===== config.mk =====
export PLATFORM = ihp-sg13g2
export DESIGN_NAME = rv_hazard_scoreboard_flat
export DESIGN_NICKNAME = d
export VERILOG_FILES = /design/src/rtl/rv_pipe_pkg.sv /design/src/rtl/rv_hazard_scoreboard_if.sv /design/src/rtl/rv_sb_match.sv /design/src/rtl/rv_hazard_scoreboard.sv /design/src/flat_wrapper.sv
export SDC_FILE = /design/constraint.sdc
export NUM_CORES = 1
export LEC_CHECK = 0
export CAP_MARGIN = 20
export CORE_ASPECT_RATIO = 1.1
export CORE_MARGIN = 24
export CORE_UTILIZATION = 65
export CTS_BUF_LIST = sg13g2_buf_8
export CTS_CLUSTER_DIAMETER = 60
export DETAILED_ROUTE_END_ITERATION = 8
export DONT_BUFFER_PORTS = 1
export GPL_TIMING_DRIVEN = 0
export MAX_ROUTING_LAYER = Metal4
export PLACE_DENSITY_LB_ADDON = 0.15
export RECOVER_POWER = 100
export SYNTH_ARGS = -nofsm -noshare
export SYNTH_HDL_FRONTEND = slang
export SYNTH_SLANG_ARGS = --single-unit

===== constraint.sdc =====
create_clock -name CLK -period 4.7 [get_ports CLK]
set_input_delay 0.705 -clock CLK [delete_from_list [all_inputs] [get_ports CLK]]
set_output_delay 0.705 -clock CLK [all_outputs]
set_load 0.01 [all_outputs]

===== src/rtl/rv_pipe_pkg.sv =====
// ============================================================================
// Module  : rv_pipe_pkg
// Brief   : Shared types and helpers for the RV32I hazard scoreboard.
// Revision: 1.0 - initial release
// ============================================================================
`default_nettype none

package rv_pipe_pkg;

    localparam int REG_W = 5;

    typedef struct packed {
        logic             valid;
        logic [REG_W-1:0] rd;
        logic             we;
        logic             is_load;
    } sb_entry_t;

    // Width of a forwarding select able to name stages 0..nstage-1.
    function automatic int fwd_w(input int nstage);
        return (nstage < 2) ? 1 : $clog2(nstage);
    endfunction

endpackage

`default_nettype wire


===== src/rtl/rv_hazard_scoreboard_if.sv =====
// ============================================================================
// Module  : rv_hazard_scoreboard_if
// Brief   : ID-stage request / hazard response bundle for the scoreboard.
// Revision: 1.0 - initial release
// ============================================================================
`default_nettype none

interface rv_hazard_scoreboard_if
    import rv_pipe_pkg::*;
#(
    parameter int NSTAGE = 3,
    parameter int CNT_W  = 32
);
    localparam int c_SEL_W = fwd_w(NSTAGE);

    logic               id_valid;
    logic [REG_W-1:0]   id_rs1;
    logic [REG_W-1:0]   id_rs2;
    logic               id_rs1_used;
    logic               id_rs2_used;
    logic [REG_W-1:0]   id_rd;
    logic               id_we;
    logic               id_is_load;
    logic               flush;
    logic               stall;
    logic               issue;
    logic [c_SEL_W-1:0] fwd_sel1;
    logic [c_SEL_W-1:0] fwd_sel2;
    logic [CNT_W-1:0]   stall_cnt;
    logic [CNT_W-1:0]   issue_cnt;

    modport master (
        output id_valid, id_rs1, id_rs2, id_rs1_used, id_rs2_used,
               id_rd, id_we, id_is_load, flush,
        input  stall, issue, fwd_sel1, fwd_sel2, stall_cnt, issue_cnt
    );

    modport slave (
        input  id_valid, id_rs1, id_rs2, id_rs1_used, id_rs2_used,
               id_rd, id_we, id_is_load, flush,
        output stall, issue, fwd_sel1, fwd_sel2, stall_cnt, issue_cnt
    );

endinterface

`default_nettype wire


===== src/rtl/rv_sb_match.sv =====
// ============================================================================
// Module  : rv_sb_match
// Brief   : Youngest-producer search for one source operand. Forwarding
//           behaviour selected by RV_FWD_EN.
// Revision: 1.0 - initial release
// ============================================================================
`default_nettype none

module rv_sb_match
    import rv_pipe_pkg::*;
#(
    parameter int NSTAGE   = 3,
    parameter int LD_STAGE = 2
) (
    input  wire logic [REG_W-1:0]          i_rs,
    input  wire logic                      i_used,
    input  wire sb_entry_t [NSTAGE-1:0]    i_entries,
    output logic                           o_hazard,
    output logic [fwd_w(NSTAGE)-1:0]       o_k
);
    localparam int c_SEL_W = fwd_w(NSTAGE);

    // Scan oldest to youngest so the youngest match overwrites the result.
    always_comb begin
        o_hazard = 1'b0;
        o_k      = '0;
        for (int s = NSTAGE - 1; s >= 0; s--) begin
            if (i_entries[s].valid && i_entries[s].we &&
                (i_entries[s].rd == i_rs) && (i_rs != '0) && i_used) begin
`ifdef RV_FWD_EN
                if (s == NSTAGE - 1) begin
                    o_hazard = 1'b0;
                    o_k      = '0;
                end else if (i_entries[s].is_load && (s + 1 < LD_STAGE)) begin
                    o_hazard = 1'b1;
                    o_k      = '0;
                end else begin
                    o_hazard = 1'b0;
                    o_k      = c_SEL_W'(s + 1);
                end
`else
                o_hazard = (s <= NSTAGE - 2);
                o_k      = '0;
`endif
            end
        end
    end

`ifndef RV_FWD_EN
    logic [NSTAGE-1:0] w_unused_load;
    logic              w_unused_cfg;
    for (genvar g = 0; g < NSTAGE; g++) begin : g_unused_load
        assign w_unused_load[g] = i_entries[g].is_load;
    end
    assign w_unused_cfg = (LD_STAGE > 0);
`endif

endmodule

`default_nettype wire


===== src/rtl/rv_hazard_scoreboard.sv =====
// ============================================================================
// Module  : rv_hazard_scoreboard
// Brief   : In-flight destination scoreboard: RAW/load-use stall, registered
//           EX forwarding selects, flush kill. Option macro: RV_FWD_EN.
// Revision: 1.0 - initial release
// ============================================================================
`default_nettype none

module rv_hazard_scoreboard
    import rv_pipe_pkg::*;
#(
    parameter int NSTAGE   = 3,
    parameter int LD_STAGE = 2,
    parameter int CNT_W    = 32
) (
    input  wire logic              CLK,
    input  wire logic              RST,
    rv_hazard_scoreboard_if.slave  sb
);
    localparam int c_SEL_W = fwd_w(NSTAGE);

    sb_entry_t [NSTAGE-1:0] r_stage;
    sb_entry_t              w_id_entry;
    logic                   w_haz1;
    logic                   w_haz2;
    logic [c_SEL_W-1:0]     w_k1;
    logic [c_SEL_W-1:0]     w_k2;
    logic                   w_stall;
    logic                   w_issue;
    logic [CNT_W-1:0]       r_stall_cnt;
    logic [CNT_W-1:0]       r_issue_cnt;

    rv_sb_match #(.NSTAGE(NSTAGE), .LD_STAGE(LD_STAGE)) u_match_rs1 (
        .i_rs      (sb.id_rs1),
        .i_used    (sb.id_rs1_used),
        .i_entries (r_stage),
        .o_hazard  (w_haz1),
        .o_k       (w_k1)
    );

    rv_sb_match #(.NSTAGE(NSTAGE), .LD_STAGE(LD_STAGE)) u_match_rs2 (
        .i_rs      (sb.id_rs2),
        .i_used    (sb.id_rs2_used),
        .i_entries (r_stage),
        .o_hazard  (w_haz2),
        .o_k       (w_k2)
    );

    // Reset and flush both suppress stall; flush alone still blocks issue.
    assign w_stall = ~RST & sb.id_valid & ~sb.flush & (w_haz1 | w_haz2);
    assign w_issue = ~RST & sb.id_valid & ~sb.flush & ~w_stall;

    assign w_id_entry = '{valid: 1'b1, rd: sb.id_rd, we: sb.id_we,
                          is_load: sb.id_is_load};

    always_ff @(posedge CLK) begin
        if (RST) begin
            r_stage <= '0;
        end else begin
            r_stage[0] <= w_issue ? w_id_entry : sb_entry_t'('0);
            for (int s = 1; s < NSTAGE; s++) begin
                r_stage[s] <= r_stage[s-1];
            end
        end
    end

`ifdef RV_FWD_EN
    logic [c_SEL_W-1:0] r_fwd_sel1;
    logic [c_SEL_W-1:0] r_fwd_sel2;

    always_ff @(posedge CLK) begin
        if (RST) begin
            r_fwd_sel1 <= '0;
            r_fwd_sel2 <= '0;
        end else begin
            r_fwd_sel1 <= w_issue ? w_k1 : '0;
            r_fwd_sel2 <= w_issue ? w_k2 : '0;
        end
    end

    assign sb.fwd_sel1 = r_fwd_sel1;
    assign sb.fwd_sel2 = r_fwd_sel2;
`else
    logic w_unused_k;
    assign w_unused_k  = ^{w_k1, w_k2};
    assign sb.fwd_sel1 = '0;
    assign sb.fwd_sel2 = '0;
`endif

    always_ff @(posedge CLK) begin
        if (RST) begin
            r_stall_cnt <= '0;
            r_issue_cnt <= '0;
        end else begin
            if (w_stall && (r_stall_cnt != '1)) r_stall_cnt <= r_stall_cnt + 1'b1;
            if (w_issue && (r_issue_cnt != '1)) r_issue_cnt <= r_issue_cnt + 1'b1;
        end
    end

    assign sb.stall     = w_stall;
    assign sb.issue     = w_issue;
    assign sb.stall_cnt = r_stall_cnt;
    assign sb.issue_cnt = r_issue_cnt;

endmodule

`default_nettype wire


===== src/flat_wrapper.sv =====
// flat-port wrapper written by rule: the top's interface ports become plain ports
module rv_hazard_scoreboard_flat import rv_pipe_pkg::*;
#(
    parameter int NSTAGE   = 3,
    parameter int LD_STAGE = 2,
    parameter int CNT_W    = 32
)
  (CLK, RST, sb_id_valid, sb_id_rs1, sb_id_rs2, sb_id_rs1_used, sb_id_rs2_used, sb_id_rd, sb_id_we, sb_id_is_load, sb_flush, sb_stall, sb_issue, sb_fwd_sel1, sb_fwd_sel2, sb_stall_cnt, sb_issue_cnt);
  rv_hazard_scoreboard_if #(.NSTAGE(NSTAGE), .CNT_W(CNT_W)) sb_i ();
  input  wire logic CLK;
  input  wire logic RST;
  input wire logic [$bits(sb_i.id_valid)-1:0] sb_id_valid;
  input wire logic [$bits(sb_i.id_rs1)-1:0] sb_id_rs1;
  input wire logic [$bits(sb_i.id_rs2)-1:0] sb_id_rs2;
  input wire logic [$bits(sb_i.id_rs1_used)-1:0] sb_id_rs1_used;
  input wire logic [$bits(sb_i.id_rs2_used)-1:0] sb_id_rs2_used;
  input wire logic [$bits(sb_i.id_rd)-1:0] sb_id_rd;
  input wire logic [$bits(sb_i.id_we)-1:0] sb_id_we;
  input wire logic [$bits(sb_i.id_is_load)-1:0] sb_id_is_load;
  input wire logic [$bits(sb_i.flush)-1:0] sb_flush;
  output wire logic [$bits(sb_i.stall)-1:0] sb_stall;
  output wire logic [$bits(sb_i.issue)-1:0] sb_issue;
  output wire logic [$bits(sb_i.fwd_sel1)-1:0] sb_fwd_sel1;
  output wire logic [$bits(sb_i.fwd_sel2)-1:0] sb_fwd_sel2;
  output wire logic [$bits(sb_i.stall_cnt)-1:0] sb_stall_cnt;
  output wire logic [$bits(sb_i.issue_cnt)-1:0] sb_issue_cnt;
  assign sb_i.id_valid = sb_id_valid;
  assign sb_i.id_rs1 = sb_id_rs1;
  assign sb_i.id_rs2 = sb_id_rs2;
  assign sb_i.id_rs1_used = sb_id_rs1_used;
  assign sb_i.id_rs2_used = sb_id_rs2_used;
  assign sb_i.id_rd = sb_id_rd;
  assign sb_i.id_we = sb_id_we;
  assign sb_i.id_is_load = sb_id_is_load;
  assign sb_i.flush = sb_flush;
  assign sb_stall = sb_i.stall;
  assign sb_issue = sb_i.issue;
  assign sb_fwd_sel1 = sb_i.fwd_sel1;
  assign sb_fwd_sel2 = sb_i.fwd_sel2;
  assign sb_stall_cnt = sb_i.stall_cnt;
  assign sb_issue_cnt = sb_i.issue_cnt;
  rv_hazard_scoreboard #(.NSTAGE(NSTAGE), .LD_STAGE(LD_STAGE), .CNT_W(CNT_W)) u_core (.CLK(CLK), .RST(RST), .sb(sb_i));
endmodule

Word-level counts from Yosys, hierarchy flattened
Index checks and enable logic that the tools add are counted.
{"block": "totals", "register_bits": 78, "latchBits": 0, "ram_bits": 0, "rom_bits": 0, "in_bits": 23, "output_inout_bits": 70, "word_cells": 49, "mem_count": 0}
{"block": "op_classes", "n_addsub": 2, "n_mul": 0, "div_mod_pow": 0, "magnitude_cmp": 0, "n_eq_ne": 6, "shift": 0, "mux": 5, "n_bitwise": 9, "reduce_logical": 19}
{"operator": "32-bit by 1-bit adder with 32-bit output, second input constant", "n": 2}
{"operator": "32-bit != test, second input constant", "n": 2}
{"operator": "5-bit == test", "n": 4}
{"operator": "1-bit logical AND", "n": 16}
{"operator": "5-bit nonzero test", "n": 2}
{"operator": "8-bit 2-to-1 mux", "n": 1}
{"operator": "1-bit AND", "n": 4}
{"operator": "1-bit 2-to-1 mux", "n": 4}
{"operator": "1-bit inverter", "n": 4}
{"operator": "2-bit OR reduction", "n": 1}
{"operator": "1-bit bitwise OR", "n": 1}

Depth between registers and ports, before layout
{"block": "logic_depth", "depth_word": 12, "ltp_mapped": 11}

Cells and area by module
Synthesis repeated with hierarchy kept, for this count alone.
{"block": "hier_totals", "cells_unflattened": 527, "area_unflattened_um2": 8854.3}
{"module": "rv_hazard_scoreboard", "n_inst": 1, "cells_per_inst": 487, "area_per_inst_um2": 8320.8, "seq_area_each_um2": 4311.0}
{"module": "rv_sb_match", "n_inst": 2, "cells_per_inst": 20, "area_per_inst_um2": 266.7, "seq_area_each_um2": 0.0}

Worst setup path before layout
No wires, ideal clock.
{"block": "synth_path", "path_type": "input -> output", "start": "input port sb_id_rs1[2]", "end": "output port sb_stall", "arrival_time_ns": 1.564, "setup_slack_ns": 2.431, "path_stages": 9, "n_path_buf": 3, "path_cell_list": "xor2_1 -> nor4_1 -> a22oi_1 -> nor2_1 -> buf_4 -> o21ai_1 -> buf_2 -> buf_2 -> inv_1"}
{"block": "synth_via", "elab_chain_len": 8, "word_cells_on_any_way": 13, "classes_between": "eq/ne: 2; mux: 2; bitwise: 2; reduce/logical: 7"}
{"element": "start: declaration", "line_no": "flat_wrapper.sv:13", "source": "input wire logic [$bits(sb_i.id_rs1)-1:0] sb_id_rs1;"}
{"element": "5-bit == test", "line_no": "rv_sb_match.sv:29", "source": "(i_entries[s].rd == i_rs) && (i_rs != '0) && i_used) begin"}
{"element": "1-bit logical AND", "line_no": "rv_sb_match.sv:28", "source": "if (i_entries[s].valid && i_entries[s].we &&"}
{"element": "1-bit logical AND (2 in a row)", "line_no": "rv_sb_match.sv:29"}
{"element": "1-bit 2-to-1 mux", "line_no": "rv_sb_match.sv:28"}
{"element": "1-bit 2-to-1 mux (*)", "line_no": "rv_sb_match.sv:28"}
{"element": "1-bit bitwise OR (*)", "line_no": "rv_hazard_scoreboard.sv:50", "source": "assign w_stall = ~RST & sb.id_valid & ~sb.flush & (w_haz1 | w_haz2);"}
{"element": "1-bit AND (*)", "line_no": "rv_hazard_scoreboard.sv:50"}
{"element": "end: declaration", "line_no": "flat_wrapper.sv:21", "source": "output wire logic [$bits(sb_i.stall)-1:0] sb_stall;"}
Every way passes the cells marked *; elsewhere a longest branch is shown, timed or not.

Final worst setup path
{"block": "layout_path", "start": "input port sb_id_rs2[4]", "end": "output port sb_stall"}
{"block": "layout_via", "elab_chain_len": 8, "word_cells_on_any_way": 13, "classes_between": "eq/ne: 2; mux: 2; bitwise: 2; reduce/logical: 7"}
{"element": "start: declaration", "line_no": "flat_wrapper.sv:14", "source": "input wire logic [$bits(sb_i.id_rs2)-1:0] sb_id_rs2;"}
{"element": "5-bit == test", "line_no": "rv_sb_match.sv:29"}
{"element": "1-bit logical AND", "line_no": "rv_sb_match.sv:28"}
{"element": "1-bit logical AND (2 in a row)", "line_no": "rv_sb_match.sv:29"}
{"element": "1-bit 2-to-1 mux", "line_no": "rv_sb_match.sv:28"}
{"element": "1-bit 2-to-1 mux (*)", "line_no": "rv_sb_match.sv:28"}
{"element": "1-bit bitwise OR (*)", "line_no": "rv_hazard_scoreboard.sv:50"}
{"element": "1-bit AND (*)", "line_no": "rv_hazard_scoreboard.sv:50"}
Marks and branches as above.

==> impl_metrics.py <==
metrics = {
    "global_routing": {
        "grt_use_total_pct": 13.1,
        "grt_pass1_wl_um": 27800,
        "gr-total-overflow": 0,
        "antenna_found_initial": 0,
        "grt_max_degree": 17,
        "grt_pass1_vias": 3869,
    },
    "timing": {
        "finClkSkew_ns": 0.00412,
        "finalHoldViolCount": 0,
        "min_period_ns": 2.89,
        "drv_fanout": 1,
        "rsz0062_at_grt": "no",
        "post-route-period-util_pct": 61.5,
        "relSlewSlack_pct": 85.0,
        "finalMaxSlewViolations": 0,
        "tns_ns": 0,
        "worst_pin_slew_ns": 0.375,
        "fmaxAchievable_mhz": 346,
        "final-setup-viol-count": 0,
    },
    "min_path": {
        "worstHoldEndpoint": "u_core.r_stage[15]",
        "holdPathStages": 1,
        "hold_start": "u_core.r_stage[7]",
        "hp-class": "flop to flop",
    },
    "synth": {
        "yosys.area_share.xor_xnor_pct": 5.15,
        "yosysUniqueCellTypes": 36,
        "yosys-top-cells-area": "dfrbpq_1, mux2_1, nor2_1",
        "synthMuxAreaShare_pct": 5.15,
        "seq_area_frac_synth_pct": 45.2,
        "synth_comb_area_leader": "simple AND/OR/NAND/NOR gates",
        "yosysWarnings": 1,
        "synth_top_area_share_pct": 45.2,
        "synth_commonest_cells": "dfrbpq_1, nor2_1, nand4_1, nor2b_1, a21oi_1",
        "postSynthCellCount": 521,
        "synth_simple_gate_area_share_pct": 29.8,
        "postSynthAreaPerCell_um2": 16.2,
        "synth_seq_cells": 78,
        "yosysMostFrequentCell": "dfrbpq_1",
        "synth-compound-area-share_pct": 7.17,
        "yosysTopAreaCell": "dfrbpq_1",
        "netlist_area_um2": 8450,
        "synth-main-ff-cell": "dfrbpq_1",
    },
    "floorplanning": {
        "io_pins": 93,
        "core_um2": 12300,
        "die_area_um2": 26300,
        "die_h_um": 168,
        "core.rowCount": 30,
        "nWellTaps": 0,
        "die_x_um": 157,
        "start_util_pct": 68.7,
    },
    "cells_and_area": {
        "diodes": 0,
        "area_delta_synth_final_pct": 12.8,
        "multiInputGateArea_um2": 3980,
        "drive_above_1_share_pct": 6.09,
        "nets": 663,
        "nFillCells": 542,
        "finalInstanceArea_um2": 9530,
        "final_util_pct": 77.5,
        "ff_latch_area_um2": 3820,
    },
    "clock_network": {
        "post-cts-setup-buffers": 0,
        "ctsResizeCount": 0,
        "clkSinkCount": 78,
        "path_clk_slew_ns": 0.03,
        "cts-root-buf": "buf_8",
        "cts_buffer_depth": 2,
        "clock_latency_ns": 0.22,
        "cts_hold_buf": 0,
        "htree_levels": 4,
        "cts_made_buffers": 17,
        "cts_tree": "done",
    },
    "drt": {
        "dr_wl_metal4_um": 917,
        "antenna_left": 0,
        "via_per_inst": 6.41,
        "vias": 4104,
        "wl_metal2_um": 9750,
        "drtIter0Drc": 424,
        "route.metal3.wl_um": 7450,
        "drtPass1Iterations": 6,
        "drt_wl_total_um": 18100,
        "drc": 0,
        "top_layer": "Metal4",
        "wl_per_cell_um": 28.3,
    },
    "setup_path": {
        "crit_chain": "xor2_1 > nor4_1 > a22oi_1 > nor2_1 > buf_1 > buf_1 > o21ai_1 > buf_1 > buf_1 > buf_1 > inv_1",
        "worstReg2RegStart": "u_core.r_stage[6]",
        "worst_path_most_repeated_cell": "buf_1",
        "crit_required_ns": 3.99,
        "rr_worst_depth": 12,
        "cpMaxStageDelayCell": "buf_1",
        "crit_fanout": 8,
        "cp.arrival_ns": 2.18,
        "end_kind": "output port",
        "start_kind": "input pin",
        "r2r_slack_ns": 2.43,
        "crit_type": "input pin to output port",
        "worstReg2RegEnd": "u_core.sb.stall_cnt[5]",
        "critical-path-max-stage-delay_ns": 0.23,
    },
    "outcome": {
        "violations": "max-fanout violations",
        "outcome": "complete, but fails checks",
    },
    "pwr": {
        "p_leak_nw": 217,
        "vdd_ir_drop_max_v": 0.00205,
        "power_density_nw_per_um2": 145,
        "power_mw": 1.38,
    },
    "placement": {
        "port_buffers": 0,
        "dpl_cell_area_um2": 9180,
        "gp_congestion": 0.623,
        "hpwlAfterDp_um": 14400,
    },
    "run": {
        "cap_violations": 0,
    },
}
[routing by layer]
metal / GRT usage (%) / up-vias
Metal1: - / 2039
Metal2: 25.0 / 1886
Metal3: 13.8 / 179
Metal4: 0.204 / 0
Metal5: - / -
[state kept, by name, summed over array words and instances (netlist names)]
register	count
u_core.sb.issue_cnt	32
u_core.sb.stall_cnt	32
u_core.r_stage	14
[worst max path at each step]
stage	from	end	cells past startpoint
global route	sb_id_rs2[4]	sb_stall	11
floorplan	sb_id_rs1[2]	sb_stall	9
detailed placement	sb_id_rs2[4]	sb_stall	11
CTS	sb_id_rs2[4]	sb_stall	11
global placement	sb_id_rs2[4]	sb_stall	9
finish	sb_id_rs2[4]	sb_stall	11
[cell usage in the layout, fill, tap and decap left out, drive strengths merged, types with 5 or more instances in the layout]
| master | instances |
|---|---|
| inv | 27 |
| nand3b | 9 |
| a21oi | 28 |
| nand3 | 18 |
| o21ai | 26 |
| nand2 | 24 |
| and3 | 5 |
| nand4 | 32 |
| nor2 | 54 |
| nor3 | 21 |
| xor2 | 21 |
| nor4 | 13 |
| and2 | 14 |
| xnor2 | 9 |
| or3 | 9 |
| dfrbpq | 78 |
| or4 | 5 |
| nor2b | 29 |
| and4 | 18 |
| buf | 78 |
| mux2 | 24 |
| tiehi | 78 |
[through the flow]
step	cells	setup WS (ns)	hold slack, ns
after floorplan	601	2.43	0.257
after global placement	601	2.26	0.262
after detailed placement	621	1.89	0.264
after CTS	640	1.88	0.269
after global routing	640	1.64	0.279
final	640	1.81	0.273
[report_power, final]
| group | switching (mW) | internal (mW) | total, mW |
|---|---|---|---|
| sequential | 0.00228 | 0.903 | 0.905 |
| combinational | 0.0294 | 0.0134 | 0.0429 |
| clock | 0.171 | 0.264 | 0.436 |
[logic make-up (layout without fill, tap and decap cells)]
| group | count (synthesis) | in the layout |
|---|---|---|
| AND/OR/NAND/NOR | 256 | 256 |
| flip-flops | 78 | 78 |
| buffers and inverters | 68 | 107 |
| AO/OA/AOI/OAI | 63 | 63 |
| XOR/XNOR | 30 | 30 |
| multiplexers | 24 | 24 |
| other | 2 | 82 |
[cell type report]
| type | count | area share (%) |
|---|---|---|
| buffer | 43 | 4.64 |
| clock buffer | 17 | 4.21 |
| clock inverter | 2 | 0.114 |
| inverter | 25 | 1.43 |
| multi-input combinational | 373 | 41.8 |
| sequential | 78 | 40.1 |
| tie | 82 | 6.24 |
| timing repair buffer | 20 | 1.52 |
[worst max-delay path, delay by kind of cell]
family	cells	cell delay, ns
buf+inv	6	0.87
simple gates	2	0.28
compound gates	2	0.25
xor+xnor	1	0.08
Note: power is estimated with default switching activity, not from simulation.
